==> config.mk <==
export PLATFORM = ihp-sg13g2
export DESIGN_NAME = vgm_sva_stim_player_flat
export DESIGN_NICKNAME = d
export VERILOG_FILES = /design/src/rtl/vgm_sva_stim_player_pkg.sv /design/src/rtl/vgm_sva_stim_player_if.sv /design/src/rtl/vgm_sva_stim_fifo.sv /design/src/rtl/vgm_sva_stim_player.sv /design/src/flat_wrapper.sv
export SDC_FILE = /design/constraint.sdc
export NUM_CORES = 1
export LEC_CHECK = 0
export BUFFER_PORTS_ARGS = -buffer_cell sg13g2_buf_2
export CORE_UTILIZATION = 39
export CTS_BUF_LIST = sg13g2_buf_8 sg13g2_buf_16
export CTS_CLUSTER_DIAMETER = 30
export DETAILED_ROUTE_END_ITERATION = 10
export PLACE_DENSITY_LB_ADDON = 0.3
export SYNTH_ARGS = -nofsm -noshare
export SYNTH_HDL_FRONTEND = slang
export SYNTH_SLANG_ARGS = --single-unit
==> constraint.sdc <==
create_clock -name clk -period 1.4 [get_ports clk]
set_input_delay 0.14 -clock clk [delete_from_list [all_inputs] [get_ports clk]]
set_output_delay 0.14 -clock clk [all_outputs]
set_load 0.01 [all_outputs]
==> src/rtl/vgm_sva_stim_player_pkg.sv <==
// Shared types for the SVA stimulus player.
// State encoding and default stimulus entry layout.
package vgm_sva_stim_pkg;

    typedef enum logic [1:0] {
        IDLE,
        PLAY,
        FINISH
    } stim_state_e;

    localparam int STIM_WIDTH  = 8;
    localparam int STIM_HOLD_W = 8;

    typedef struct packed {
        logic [STIM_WIDTH-1:0]  value;
        logic [STIM_HOLD_W-1:0] hold;
    } stim_entry_t;

endpackage

==> src/rtl/vgm_sva_stim_player_if.sv <==
// Load/control/stimulus bundle of the SVA stimulus player.
// master = test side, slave = player side.
interface vgm_sva_stim_player_if #(
    parameter int WIDTH  = 8,
    parameter int DEPTH  = 16,
    parameter int HOLD_W = 8
);
    localparam int CW = $clog2(DEPTH) + 1;

    logic              load_valid;
    logic              load_ready;
    logic [WIDTH-1:0]  load_value;
    logic [HOLD_W-1:0] load_hold;
    logic              start;
    logic              abort;
    logic [WIDTH-1:0]  sig_out;
    logic              sig_active;
    logic              busy;
    logic              done;
    logic [CW-1:0]     count;

    modport master (
        output load_valid, load_value, load_hold, start, abort,
        input  load_ready, sig_out, sig_active, busy, done, count
    );

    modport slave (
        input  load_valid, load_value, load_hold, start, abort,
        output load_ready, sig_out, sig_active, busy, done, count
    );

endinterface

==> src/rtl/vgm_sva_stim_fifo.sv <==
// Synchronous FIFO of stimulus entries with flush.
// Pointers carry an extra MSB to tell full from empty.
module vgm_sva_stim_fifo
    import vgm_sva_stim_pkg::*;
#(
    parameter int  DEPTH   = 16,
    parameter type entry_t = stim_entry_t,
    localparam int AW      = $clog2(DEPTH)
) (
    input  logic        clk,
    input  logic        rst,
    input  logic        push,
    input  entry_t      din,
    input  logic        pop,
    input  logic        flush,
    output entry_t      dout,
    output logic        full,
    output logic        empty,
    output logic [AW:0] count
);

    entry_t      mem [DEPTH];
    logic [AW:0] wr_ptr;
    logic [AW:0] rd_ptr;
    logic        push_ok;
    logic        pop_ok;

    assign full    = (wr_ptr[AW] != rd_ptr[AW]) &&
                     (wr_ptr[AW-1:0] == rd_ptr[AW-1:0]);
    assign empty   = (wr_ptr == rd_ptr);
    assign count   = wr_ptr - rd_ptr;
    assign push_ok = push && !full;
    assign pop_ok  = pop && !empty;
    assign dout    = mem[rd_ptr[AW-1:0]];

    // Storage array; contents need no reset, pointers gate validity.
    always_ff @(posedge clk) begin
        if (push_ok) begin
            mem[wr_ptr[AW-1:0]] <= din;
        end
    end

    // Pointer advance; flush empties the queue in one cycle.
    always_ff @(posedge clk) begin
        if (rst || flush) begin
            wr_ptr <= '0;
            rd_ptr <= '0;
        end else begin
            if (push_ok) begin
                wr_ptr <= wr_ptr + 1'b1;
            end
            if (pop_ok) begin
                rd_ptr <= rd_ptr + 1'b1;
            end
        end
    end

endmodule

==> src/rtl/vgm_sva_stim_player.sv <==
// Plays back queued (value, hold) entries onto a stimulus bus.
// Each entry is driven for hold+1 cycles, then done pulses once.
module vgm_sva_stim_player
    import vgm_sva_stim_pkg::*;
#(
    parameter int               WIDTH      = 8,
    parameter int               DEPTH      = 16,
    parameter int               HOLD_W     = 8,
    parameter logic [WIDTH-1:0] IDLE_VALUE = '0
) (
    input logic                  clk,
    input logic                  rst,
    vgm_sva_stim_player_if.slave bus
);

    localparam int CW = $clog2(DEPTH) + 1;

    typedef struct packed {
        logic [WIDTH-1:0]  value;
        logic [HOLD_W-1:0] hold;
    } entry_t;

    stim_state_e       state;
    logic [HOLD_W-1:0] hold_cnt;
    logic [WIDTH-1:0]  sig_out_q;
    logic              sig_active_q;
    logic              busy_q;
    logic              done_q;

    entry_t            push_entry;
    entry_t            head;
    logic              fifo_full;
    logic              fifo_empty;
    logic [CW-1:0]     fifo_count;
    logic              push;
    logic              pop;
    logic              start_go;
    logic              next_go;

    assign push_entry = '{value: bus.load_value, hold: bus.load_hold};

    assign bus.load_ready = (state == IDLE) && !fifo_full &&
                            !bus.start && !bus.abort;

    assign push     = bus.load_valid && bus.load_ready;
    assign start_go = (state == IDLE) && bus.start && !bus.abort;
    assign next_go  = (state == PLAY) && (hold_cnt == '0) && !bus.abort;
    assign pop      = (start_go || next_go) && !fifo_empty;

    vgm_sva_stim_fifo #(
        .DEPTH   (DEPTH),
        .entry_t (entry_t)
    ) u_fifo (
        .clk   (clk),
        .rst   (rst),
        .push  (push),
        .din   (push_entry),
        .pop   (pop),
        .flush (bus.abort),
        .dout  (head),
        .full  (fifo_full),
        .empty (fifo_empty),
        .count (fifo_count)
    );

    // Playback FSM with hold counter and registered stimulus outputs.
    always_ff @(posedge clk) begin
        if (rst || bus.abort) begin
            state        <= IDLE;
            hold_cnt     <= '0;
            sig_out_q    <= IDLE_VALUE;
            sig_active_q <= 1'b0;
            busy_q       <= 1'b0;
            done_q       <= 1'b0;
        end else begin
            unique case (state)
                IDLE: begin
                    done_q <= 1'b0;
                    if (bus.start) begin
                        if (!fifo_empty) begin
                            state        <= PLAY;
                            sig_out_q    <= head.value;
                            hold_cnt     <= head.hold;
                            sig_active_q <= 1'b1;
                            busy_q       <= 1'b1;
                        end else begin
                            state  <= FINISH;
                            done_q <= 1'b1;
                        end
                    end
                end
                PLAY: begin
                    if (hold_cnt != '0) begin
                        hold_cnt <= hold_cnt - 1'b1;
                    end else if (!fifo_empty) begin
                        sig_out_q <= head.value;
                        hold_cnt  <= head.hold;
                    end else begin
                        state        <= FINISH;
                        sig_out_q    <= IDLE_VALUE;
                        sig_active_q <= 1'b0;
                        busy_q       <= 1'b0;
                        done_q       <= 1'b1;
                    end
                end
                FINISH: begin
                    state  <= IDLE;
                    done_q <= 1'b0;
                end
                default: begin
                    state <= IDLE;
                end
            endcase
        end
    end

    assign bus.sig_out    = sig_out_q;
    assign bus.sig_active = sig_active_q;
    assign bus.busy       = busy_q;
    assign bus.done       = done_q;
    assign bus.count      = fifo_count;

endmodule

==> src/flat_wrapper.sv <==
// flat-port wrapper written by rule: the top's interface ports become plain ports
module vgm_sva_stim_player_flat import vgm_sva_stim_pkg::*;
#(
    parameter int               WIDTH      = 8,
    parameter int               DEPTH      = 16,
    parameter int               HOLD_W     = 8,
    parameter logic [WIDTH-1:0] IDLE_VALUE = '0
)
  (clk, rst, bus_load_valid, bus_load_value, bus_load_hold, bus_start, bus_abort, bus_load_ready, bus_sig_out, bus_sig_active, bus_busy, bus_done, bus_count);
  vgm_sva_stim_player_if #(.WIDTH(WIDTH), .DEPTH(DEPTH), .HOLD_W(HOLD_W)) bus_i ();
  input logic clk;
  input logic rst;
  input wire logic [$bits(bus_i.load_valid)-1:0] bus_load_valid;
  input wire logic [$bits(bus_i.load_value)-1:0] bus_load_value;
  input wire logic [$bits(bus_i.load_hold)-1:0] bus_load_hold;
  input wire logic [$bits(bus_i.start)-1:0] bus_start;
  input wire logic [$bits(bus_i.abort)-1:0] bus_abort;
  output wire logic [$bits(bus_i.load_ready)-1:0] bus_load_ready;
  output wire logic [$bits(bus_i.sig_out)-1:0] bus_sig_out;
  output wire logic [$bits(bus_i.sig_active)-1:0] bus_sig_active;
  output wire logic [$bits(bus_i.busy)-1:0] bus_busy;
  output wire logic [$bits(bus_i.done)-1:0] bus_done;
  output wire logic [$bits(bus_i.count)-1:0] bus_count;
  assign bus_i.load_valid = bus_load_valid;
  assign bus_i.load_value = bus_load_value;
  assign bus_i.load_hold = bus_load_hold;
  assign bus_i.start = bus_start;
  assign bus_i.abort = bus_abort;
  assign bus_load_ready = bus_i.load_ready;
  assign bus_sig_out = bus_i.sig_out;
  assign bus_sig_active = bus_i.sig_active;
  assign bus_busy = bus_i.busy;
  assign bus_done = bus_i.done;
  assign bus_count = bus_i.count;
  vgm_sva_stim_player #(.WIDTH(WIDTH), .DEPTH(DEPTH), .HOLD_W(HOLD_W), .IDLE_VALUE(IDLE_VALUE)) u_core (.clk(clk), .rst(rst), .bus(bus_i));
endmodule
==> flow_metrics.py, run 1 <==
metrics = {
    "layout": {
        "final_area_um2": 36000,
        "fin_cells": 1580,
        "utilization_pct": 56.9,
        "antennaDiodeCount": 0,
        "layout-drive-gt1-share_pct": 20.4,
        "area_growth_pct": 42.5,
        "finalNetCount": 1533,
    },
    "critical_path": {
        "reg2reg_depth": 11,
        "cp-end-kind": "output pin",
        "cp_max_fo": 3,
        "crit_path_end": "bus_count[4]",
        "arrival_ns": 1.39,
        "timing.rr.end": "u_core.u_fifo.mem[14][11]",
        "rrSetupSlack_ns": -0.06,
        "critical_path_required_ns": 1.26,
        "setup.worst_path.start": "u_core.u_fifo.rd_ptr[1]",
        "path_class": "reg2out",
        "start_kind": "register",
        "r2r_start": "u_core.u_fifo.rd_ptr[1]",
    },
    "logic_synthesis": {
        "synth_most_common_cell": "dfrbpq_1",
        "synth_area_leaders": "dfrbpq_1 56%, mux2_1 20%, mux4_1 11%",
        "yosysTopAreaCell": "dfrbpq_1",
        "synth_area_per_cell_um2": 26.3,
        "yosysSeqAreaShare_pct": 56.2,
        "synth_area_um2": 25300,
        "syn_inst": 960,
        "synth_top_area_share_pct": 56.2,
        "yosysUniqueCellTypes": 33,
        "synth_common_cells": "290 x dfrbpq_1, 285 x mux2_1, 70 x mux4_1",
        "ys_seq_elements": 290,
        "yosys_warnings": 1,
        "ys_dominant_reg_cell": "dfrbpq_1",
    },
    "die": {
        "io_pins": 38,
        "num_rows": 66,
        "die_h_um": 290,
        "start_util_pct": 39.9,
        "taps": 0,
        "die_area_um2": 83900,
        "core_um2": 63300,
        "dieWidth_um": 290,
    },
    "drt": {
        "drt_pass1_iterations": 4,
        "metal3RoutedLength_um": 21100,
        "wirelength_um": 46900,
        "drcViolationCount": 0,
        "wl_metal2_um": 25400,
        "routedWlPerCell_um": 29.7,
        "wl_metal4_um": 449,
        "vias_per_cell": 5.53,
        "num_vias": 8730,
        "ant_nets": 0,
        "dr.first_iter.drc_count": 346,
    },
    "global_route": {
        "antenna_found_initial": 0,
        "grt_pass1_vias": 9685,
        "grt_usage_pct": 7.36,
        "grt_pass1_wl_um": 71100,
        "grt_max_degree": 17,
        "grt_overflow": 0,
    },
    "sta": {
        "skew_ns": 0.00452,
        "fin_hold_ws_ns": 0.103,
        "fin_crit_sh_pct": 109,
        "finalSetupViolations": 190,
        "period_needed_ns": 1.53,
        "report.final.slew_viol_count": 0,
        "fmax_ghz": 0.653,
        "worst_slack_ns": -0.132,
        "tightest_slew_ns": 0.288,
        "rsz0062_at_grt": "true",
        "hold_viol": 0,
        "slew_headroom_pct": 88.5,
        "drv_fanout": 1,
    },
    "pwr": {
        "powerDensity_nw_per_um2": 803,
        "peakVddDrop_uv": 9660,
        "pwr-share-clk_pct": 57.6,
        "pwr-share-comb_pct": 2.6,
        "p_seq_share_pct": 39.8,
        "internal_power_w": 0.0244,
        "p_sw_share_pct": 15.7,
        "power_switching_w": 0.00455,
        "power.leakage_nw": 2080,
    },
    "place": {
        "portBuffers": 37,
        "dpl.hpwl_um": 33500,
        "dp.cells": 1359,
        "placed_area_um2": 28700,
        "place_ws_ns": -0.327,
        "routabilityCongestion": 0.458,
    },
    "clock_network": {
        "clock_sinks": 290,
        "cts_tree": "built",
        "cts.clk_slew.worst_paths_ns": 0.02,
        "htree_levels": 4,
        "insertion_delay_ns": 0.40,
        "clock_path_buffers": 3,
        "clockRootBuffer": "buf_8",
        "cts_buffers": 101,
    },
    "run": {
        "cap_violations": 0,
    },
    "status": {
        "status": "finished, violations left",
        "violations": "fanout limit, setup timing",
    },
    "worst_hold_path": {
        "hold_class": "in2reg",
    },
}
==> placed cells by master (no fill, tap or decap), types with 4 or more instances in the layout <==
cell type	Yosys	layout
inv_2	0	20
tiehi	1	290
nor2b_1	6	4
a21oi_1	17	15
a22oi_1	4	4
a21o_1	6	6
nand2_1	13	12
buf_1	50	103
nor4_1	5	4
xnor2_1	11	11
dlygate4sd3_1	0	10
buf_2	16	61
dfrbpq_2	0	5
mux4_1	70	70
buf_16	0	138
inv_1	22	42
nand4_1	10	10
nor2_1	27	24
a221oi_1	5	5
o21ai_1	28	28
dfrbpq_1	290	285
buf_8	17	69
buf_4	24	15
mux2_1	285	285
and3_1	4	4
nand3_1	20	20
nand2b_1	8	8
==> cell families after synthesis <==
family	synth area share [%]
AND/OR/NAND/NOR	4.13
other	0.0287
multiplexers	31.0
AO/OA/AOI/OAI	2.43
buffers and inverters	5.45
flip-flops	56.2
XOR/XNOR	0.747
==> worst max-delay path, stage by stage, from the launching register on <==
cell	delay, ns
dfrbpq_1	0.17
buf_2	0.08
nand2b_1	0.11
a221oi_1	0.15
buf_2	0.12
o21ai_1	0.08
a21oi_2	0.07
xnor2_1	0.09
buf_2	0.10
==> registers in the layout, indices dropped and copies added, names as in the netlist, named ones only <==
signal	flops
u_core.hold_cnt	8
u_core.bus.done	1
u_core.u_fifo.wr_ptr	5
u_core.bus.sig_active	1
u_core.bus.sig_out	8
u_core.state	2
u_core.u_fifo.mem	256
u_core.u_fifo.rd_ptr	5
==> final cells by class <==
type / count / area, µm²
clock buffer: 129 / 5480
clock inverter: 42 / 274
fill: 3012 / 27300
inverter: 22 / 122
multi-input combinational: 540 / 9740
sequential: 290 / 14200
tie: 290 / 2100
timing repair buffer: 267 / 4090
==> metrics by stage <==
step | power (W) | TNS (ns)
after global placement | 0.0123 | -1.61
after global routing | 0.0296 | -26.85
after detailed placement | 0.0123 | -4.34
final | 0.0289 | -4.05
after floorplan | 0.0121 | 0
after CTS | 0.0290 | -1.80
==> worst min path at each step <==
stage,start,to,slack (ns),cells past startpoint
6_report,bus_load_hold[0],u_core.u_fifo.mem[6][0],0.10,3
4_1_cts,bus_load_hold[0],u_core.u_fifo.mem[6][0],0.06,3
3_3_place_gp,u_core.bus.sig_out[0],u_core.bus.sig_out[0],0.29,2
2_1_floorplan,u_core.hold_cnt[7],u_core.hold_cnt[7],0.27,2
5_1_grt,bus_load_hold[0],u_core.u_fifo.mem[6][0],0.08,3
3_5_place_dp,u_core.bus.sig_out[7],u_core.bus.sig_out[7],0.29,2
==> metal layers <==
| layer | vias up | track usage (%) | share of wire, % |
|---|---|---|---|
| Metal5 | - | 0 | 0 |
| Metal4 | 0 | 0 | 0.96 |
| Metal3 | 76 | 12.2 | 45 |
| Metal2 | 3938 | 17.7 | 54 |
| Metal1 | 4716 | - | - |
==> power groups by stage <==
stage          clock (W)  combinational, W  sequential [W]
2_1_floorplan          0          0.000506          0.0116
3_3_place_gp           0          0.000709          0.0116
3_5_place_dp           0          0.000713          0.0116
4_1_cts           0.0167          0.000741          0.0115
5_1_grt           0.0172          0.000854          0.0115
6_report          0.0167          0.000764          0.0115
==> repair_timing <==
item / CTS / global route
hold buffers: 10 / 0
pin swaps: 12 / 16
resized for setup: 35 / 86
setup buffers: 17 / 27
endpoints found under the setup margin: 103 / 282
endpoints found under the hold margin: 40 / 0
Power figures use the tool's default switching activity.
==> run 2: changes to the inputs <==
--- a/config.mk
+++ b/config.mk
@@ -6,7 +6,8 @@
 export NUM_CORES = 1
 export LEC_CHECK = 0
 export BUFFER_PORTS_ARGS = -buffer_cell sg13g2_buf_2
-export CORE_UTILIZATION = 39
+export CAP_MARGIN = 5
+export CORE_UTILIZATION = 50
 export CTS_BUF_LIST = sg13g2_buf_8 sg13g2_buf_16
 export CTS_CLUSTER_DIAMETER = 30
 export DETAILED_ROUTE_END_ITERATION = 10
==> run 2 against run 1 <==
- global-route usage up 1.6 points
- via count up 3.9%
- critical path type unchanged
- setup slack worse by 0.077 ns
- the flow still finishes with violations (fanout limit, setup timing)
==> flow_metrics.py, run 2 (same netlist as run 1, synthesis figures left out) <==
metrics = {
    "drt": {
        "ant_nets": 0,
        "num_vias": 9069,
        "wl_metal2_um": 25500,
        "drt_pass1_iterations": 4,
        "vias_per_cell": 5.74,
        "dr.first_iter.drc_count": 477,
        "metal3RoutedLength_um": 20300,
        "wirelength_um": 47200,
        "drcViolationCount": 0,
        "wl_metal4_um": 1360,
        "routedWlPerCell_um": 29.8,
    },
    "layout": {
        "layout_commonest_cell": "tiehi",
        "fill_cells": 1953,
        "final_area_um2": 34900,
        "finalNetCount": 1546,
        "largest_register_ffs": 256,
        "layout-drive-gt1-share_pct": 20.2,
        "antennaDiodeCount": 0,
        "layout_common_cells": "290 x tiehi, 285 x mux2_1, 284 x dfrbpq_1, 114 x buf_1, 104 x buf_16",
        "area_growth_pct": 38.0,
        "utilization_pct": 69.8,
    },
    "status": {
        "status": "finished, violations left",
        "violations": "fanout limit, setup timing",
    },
    "clock_network": {
        "htree_levels": 4,
        "cts.clk_slew.worst_paths_ns": 0.02,
        "cts_buffers": 97,
        "insertion_delay_ns": 0.40,
        "clock_sinks": 290,
        "cts_tree": "built",
        "clockRootBuffer": "buf_8",
        "clock_path_buffers": 3,
    },
    "critical_path": {
        "crit_chain": "buf_8 > nand2b_1 > a221oi_1 > buf_2 > o21ai_1 > a21oi_2 > xnor2_1 > buf_2",
        "critPathTopFamily": "compound AO/OA/AOI/OAI gates",
        "path_class": "reg2out",
        "cp_slowest_stage_delay_ns": 0.19,
        "cp-end-kind": "output pin",
        "arrival_ns": 1.47,
        "critical_path.slowest_cell": "dfrbpq_2",
        "critical_path_required_ns": 1.26,
        "cp_max_fo": 3,
        "start_kind": "register",
        "cp_common_cell": "buf_2",
        "path_buf_inv": 3,
    },
    "run": {
        "cap_violations": 0,
    },
    "die": {
        "io_pins": 38,
        "start_util_pct": 50.6,
        "taps": 0,
        "dieWidth_um": 260,
        "die_h_um": 260,
        "core_um2": 50000,
        "die_area_um2": 67500,
        "num_rows": 59,
    },
    "global_route": {
        "grt_pass1_wl_um": 70400,
        "grt_overflow": 0,
        "grt_max_degree": 17,
        "grt_pass1_vias": 9676,
        "grt_usage_pct": 8.94,
        "antenna_found_initial": 0,
    },
    "pwr": {
        "power.leakage_nw": 1300,
        "peakVddDrop_uv": 8680,
        "powerDensity_nw_per_um2": 775,
    },
    "place": {
        "dpl.hpwl_um": 32600,
        "routabilityCongestion": 0.483,
        "place_ws_ns": -0.157,
        "placed_area_um2": 28500,
        "portBuffers": 37,
    },
    "sta": {
        "tightest_slew_ns": 0.282,
        "tns_ns": -4.49,
        "slew_headroom_pct": 88.8,
        "finalSetupViolations": 96,
        "drv_fanout": 1,
        "worst_slack_ns": -0.209,
        "hold_viol": 0,
        "skew_ns": 0.0224,
        "fin_crit_sh_pct": 115,
        "period_needed_ns": 1.61,
        "rsz0062_at_grt": "true",
        "report.final.slew_viol_count": 0,
        "fmax_ghz": 0.622,
    },
    "worst_hold_path": {
        "hold_class": "in2reg",
    },
}
==> run 2: cell count changes in the layout (fill, tap and decap cells not counted), moves of 4 or more <==
| cell | previous run | this run |
|---|---|---|
| buf_16 | 138 | 104 |
| buf_2 | 61 | 80 |
| buf_1 | 103 | 114 |
| inv_4 | 2 | 11 |
| inv_2 | 20 | 14 |
| dlygate4sd3_1 | 10 | 14 |
==> run 2: final timing paths <==
check | endpoint | cells past startpoint | slack (ns) | startpoint
hold / removal | u_core.u_fifo.mem[0][11] | 3 | 0.10 | bus_load_value[3]
hold reg to reg | u_core.bus.sig_out[2] | 2 | 0.29 | u_core.bus.sig_out[2]
setup reg to reg | u_core.u_fifo.mem[9][10] | 11 | -0.17 | u_core.u_fifo.rd_ptr[1]
setup / recovery | bus_count[4] | 8 | -0.21 | u_core.u_fifo.rd_ptr[1]
==> run 2: worst register-to-register path: stages (launching register included) <==
cell	delay [ns]
dfrbpq_2	0.19
buf_1	0.08
xnor2_1	0.11
and4_1	0.13
a21oi_2	0.10
buf_8	0.10
buf_1	0.09
nand4_1	0.19
buf_4	0.16
buf_2	0.09
buf_8	0.09
mux2_1	0.14
==> run 2: area by class of cell <==
| class | instances | area [µm²] | share of cell area (%) |
|---|---|---|---|
| Clock buffer | 112 | 4730 | 13.6 |
| Inverter | 22 | 120 | 0.343 |
| Timing Repair Buffer | 284 | 3630 | 10.4 |
| Multi-Input combinational cell | 540 | 9760 | 28.0 |
| Sequential cell | 290 | 14200 | 40.8 |
| Clock inverter | 43 | 319 | 0.915 |
| Tie cell | 290 | 2100 | 6.03 |
==> run 2: what timing repair did <==
item / CTS / global route
gates cloned: 0 / 0
endpoints found under the hold margin: 41 / 0
endpoints found under the setup margin: 183 / 286
resized for setup: 39 / 66
pin swaps: 14 / 22
hold buffers: 14 / 0
setup buffers: 26 / 41
==> run 2: power breakdown <==
part           internal [W]  total [W]  switching (W)
Sequential           0.0115     0.0115      0.0000564
Combinational      0.000372   0.000751       0.000379
Clock                0.0109     0.0148        0.00385
Total                0.0227     0.0270        0.00428
==> run 2: metrics by stage <==
stage / total power, W / cells / hold WS [ns]
2_1_floorplan: 0.0121 / 1249 / 0.273
3_3_place_gp: 0.0123 / 1358 / 0.289
3_5_place_dp: 0.0123 / 1358 / 0.292
4_1_cts: 0.0271 / 1551 / 0.0684
5_1_grt: 0.0276 / 1581 / 0.0437
6_report: 0.0270 / 1581 / 0.104
==> run 2: per-layer routing <==
metal | share of wire, % | vias up | GRT usage, %
Metal1 | - | 4709 | -
Metal2 | 54 | 4161 | 22.3
Metal5 | 0 | - | 0
Metal4 | 2.9 | 0 | 0.210
Metal3 | 43 | 199 | 14.1
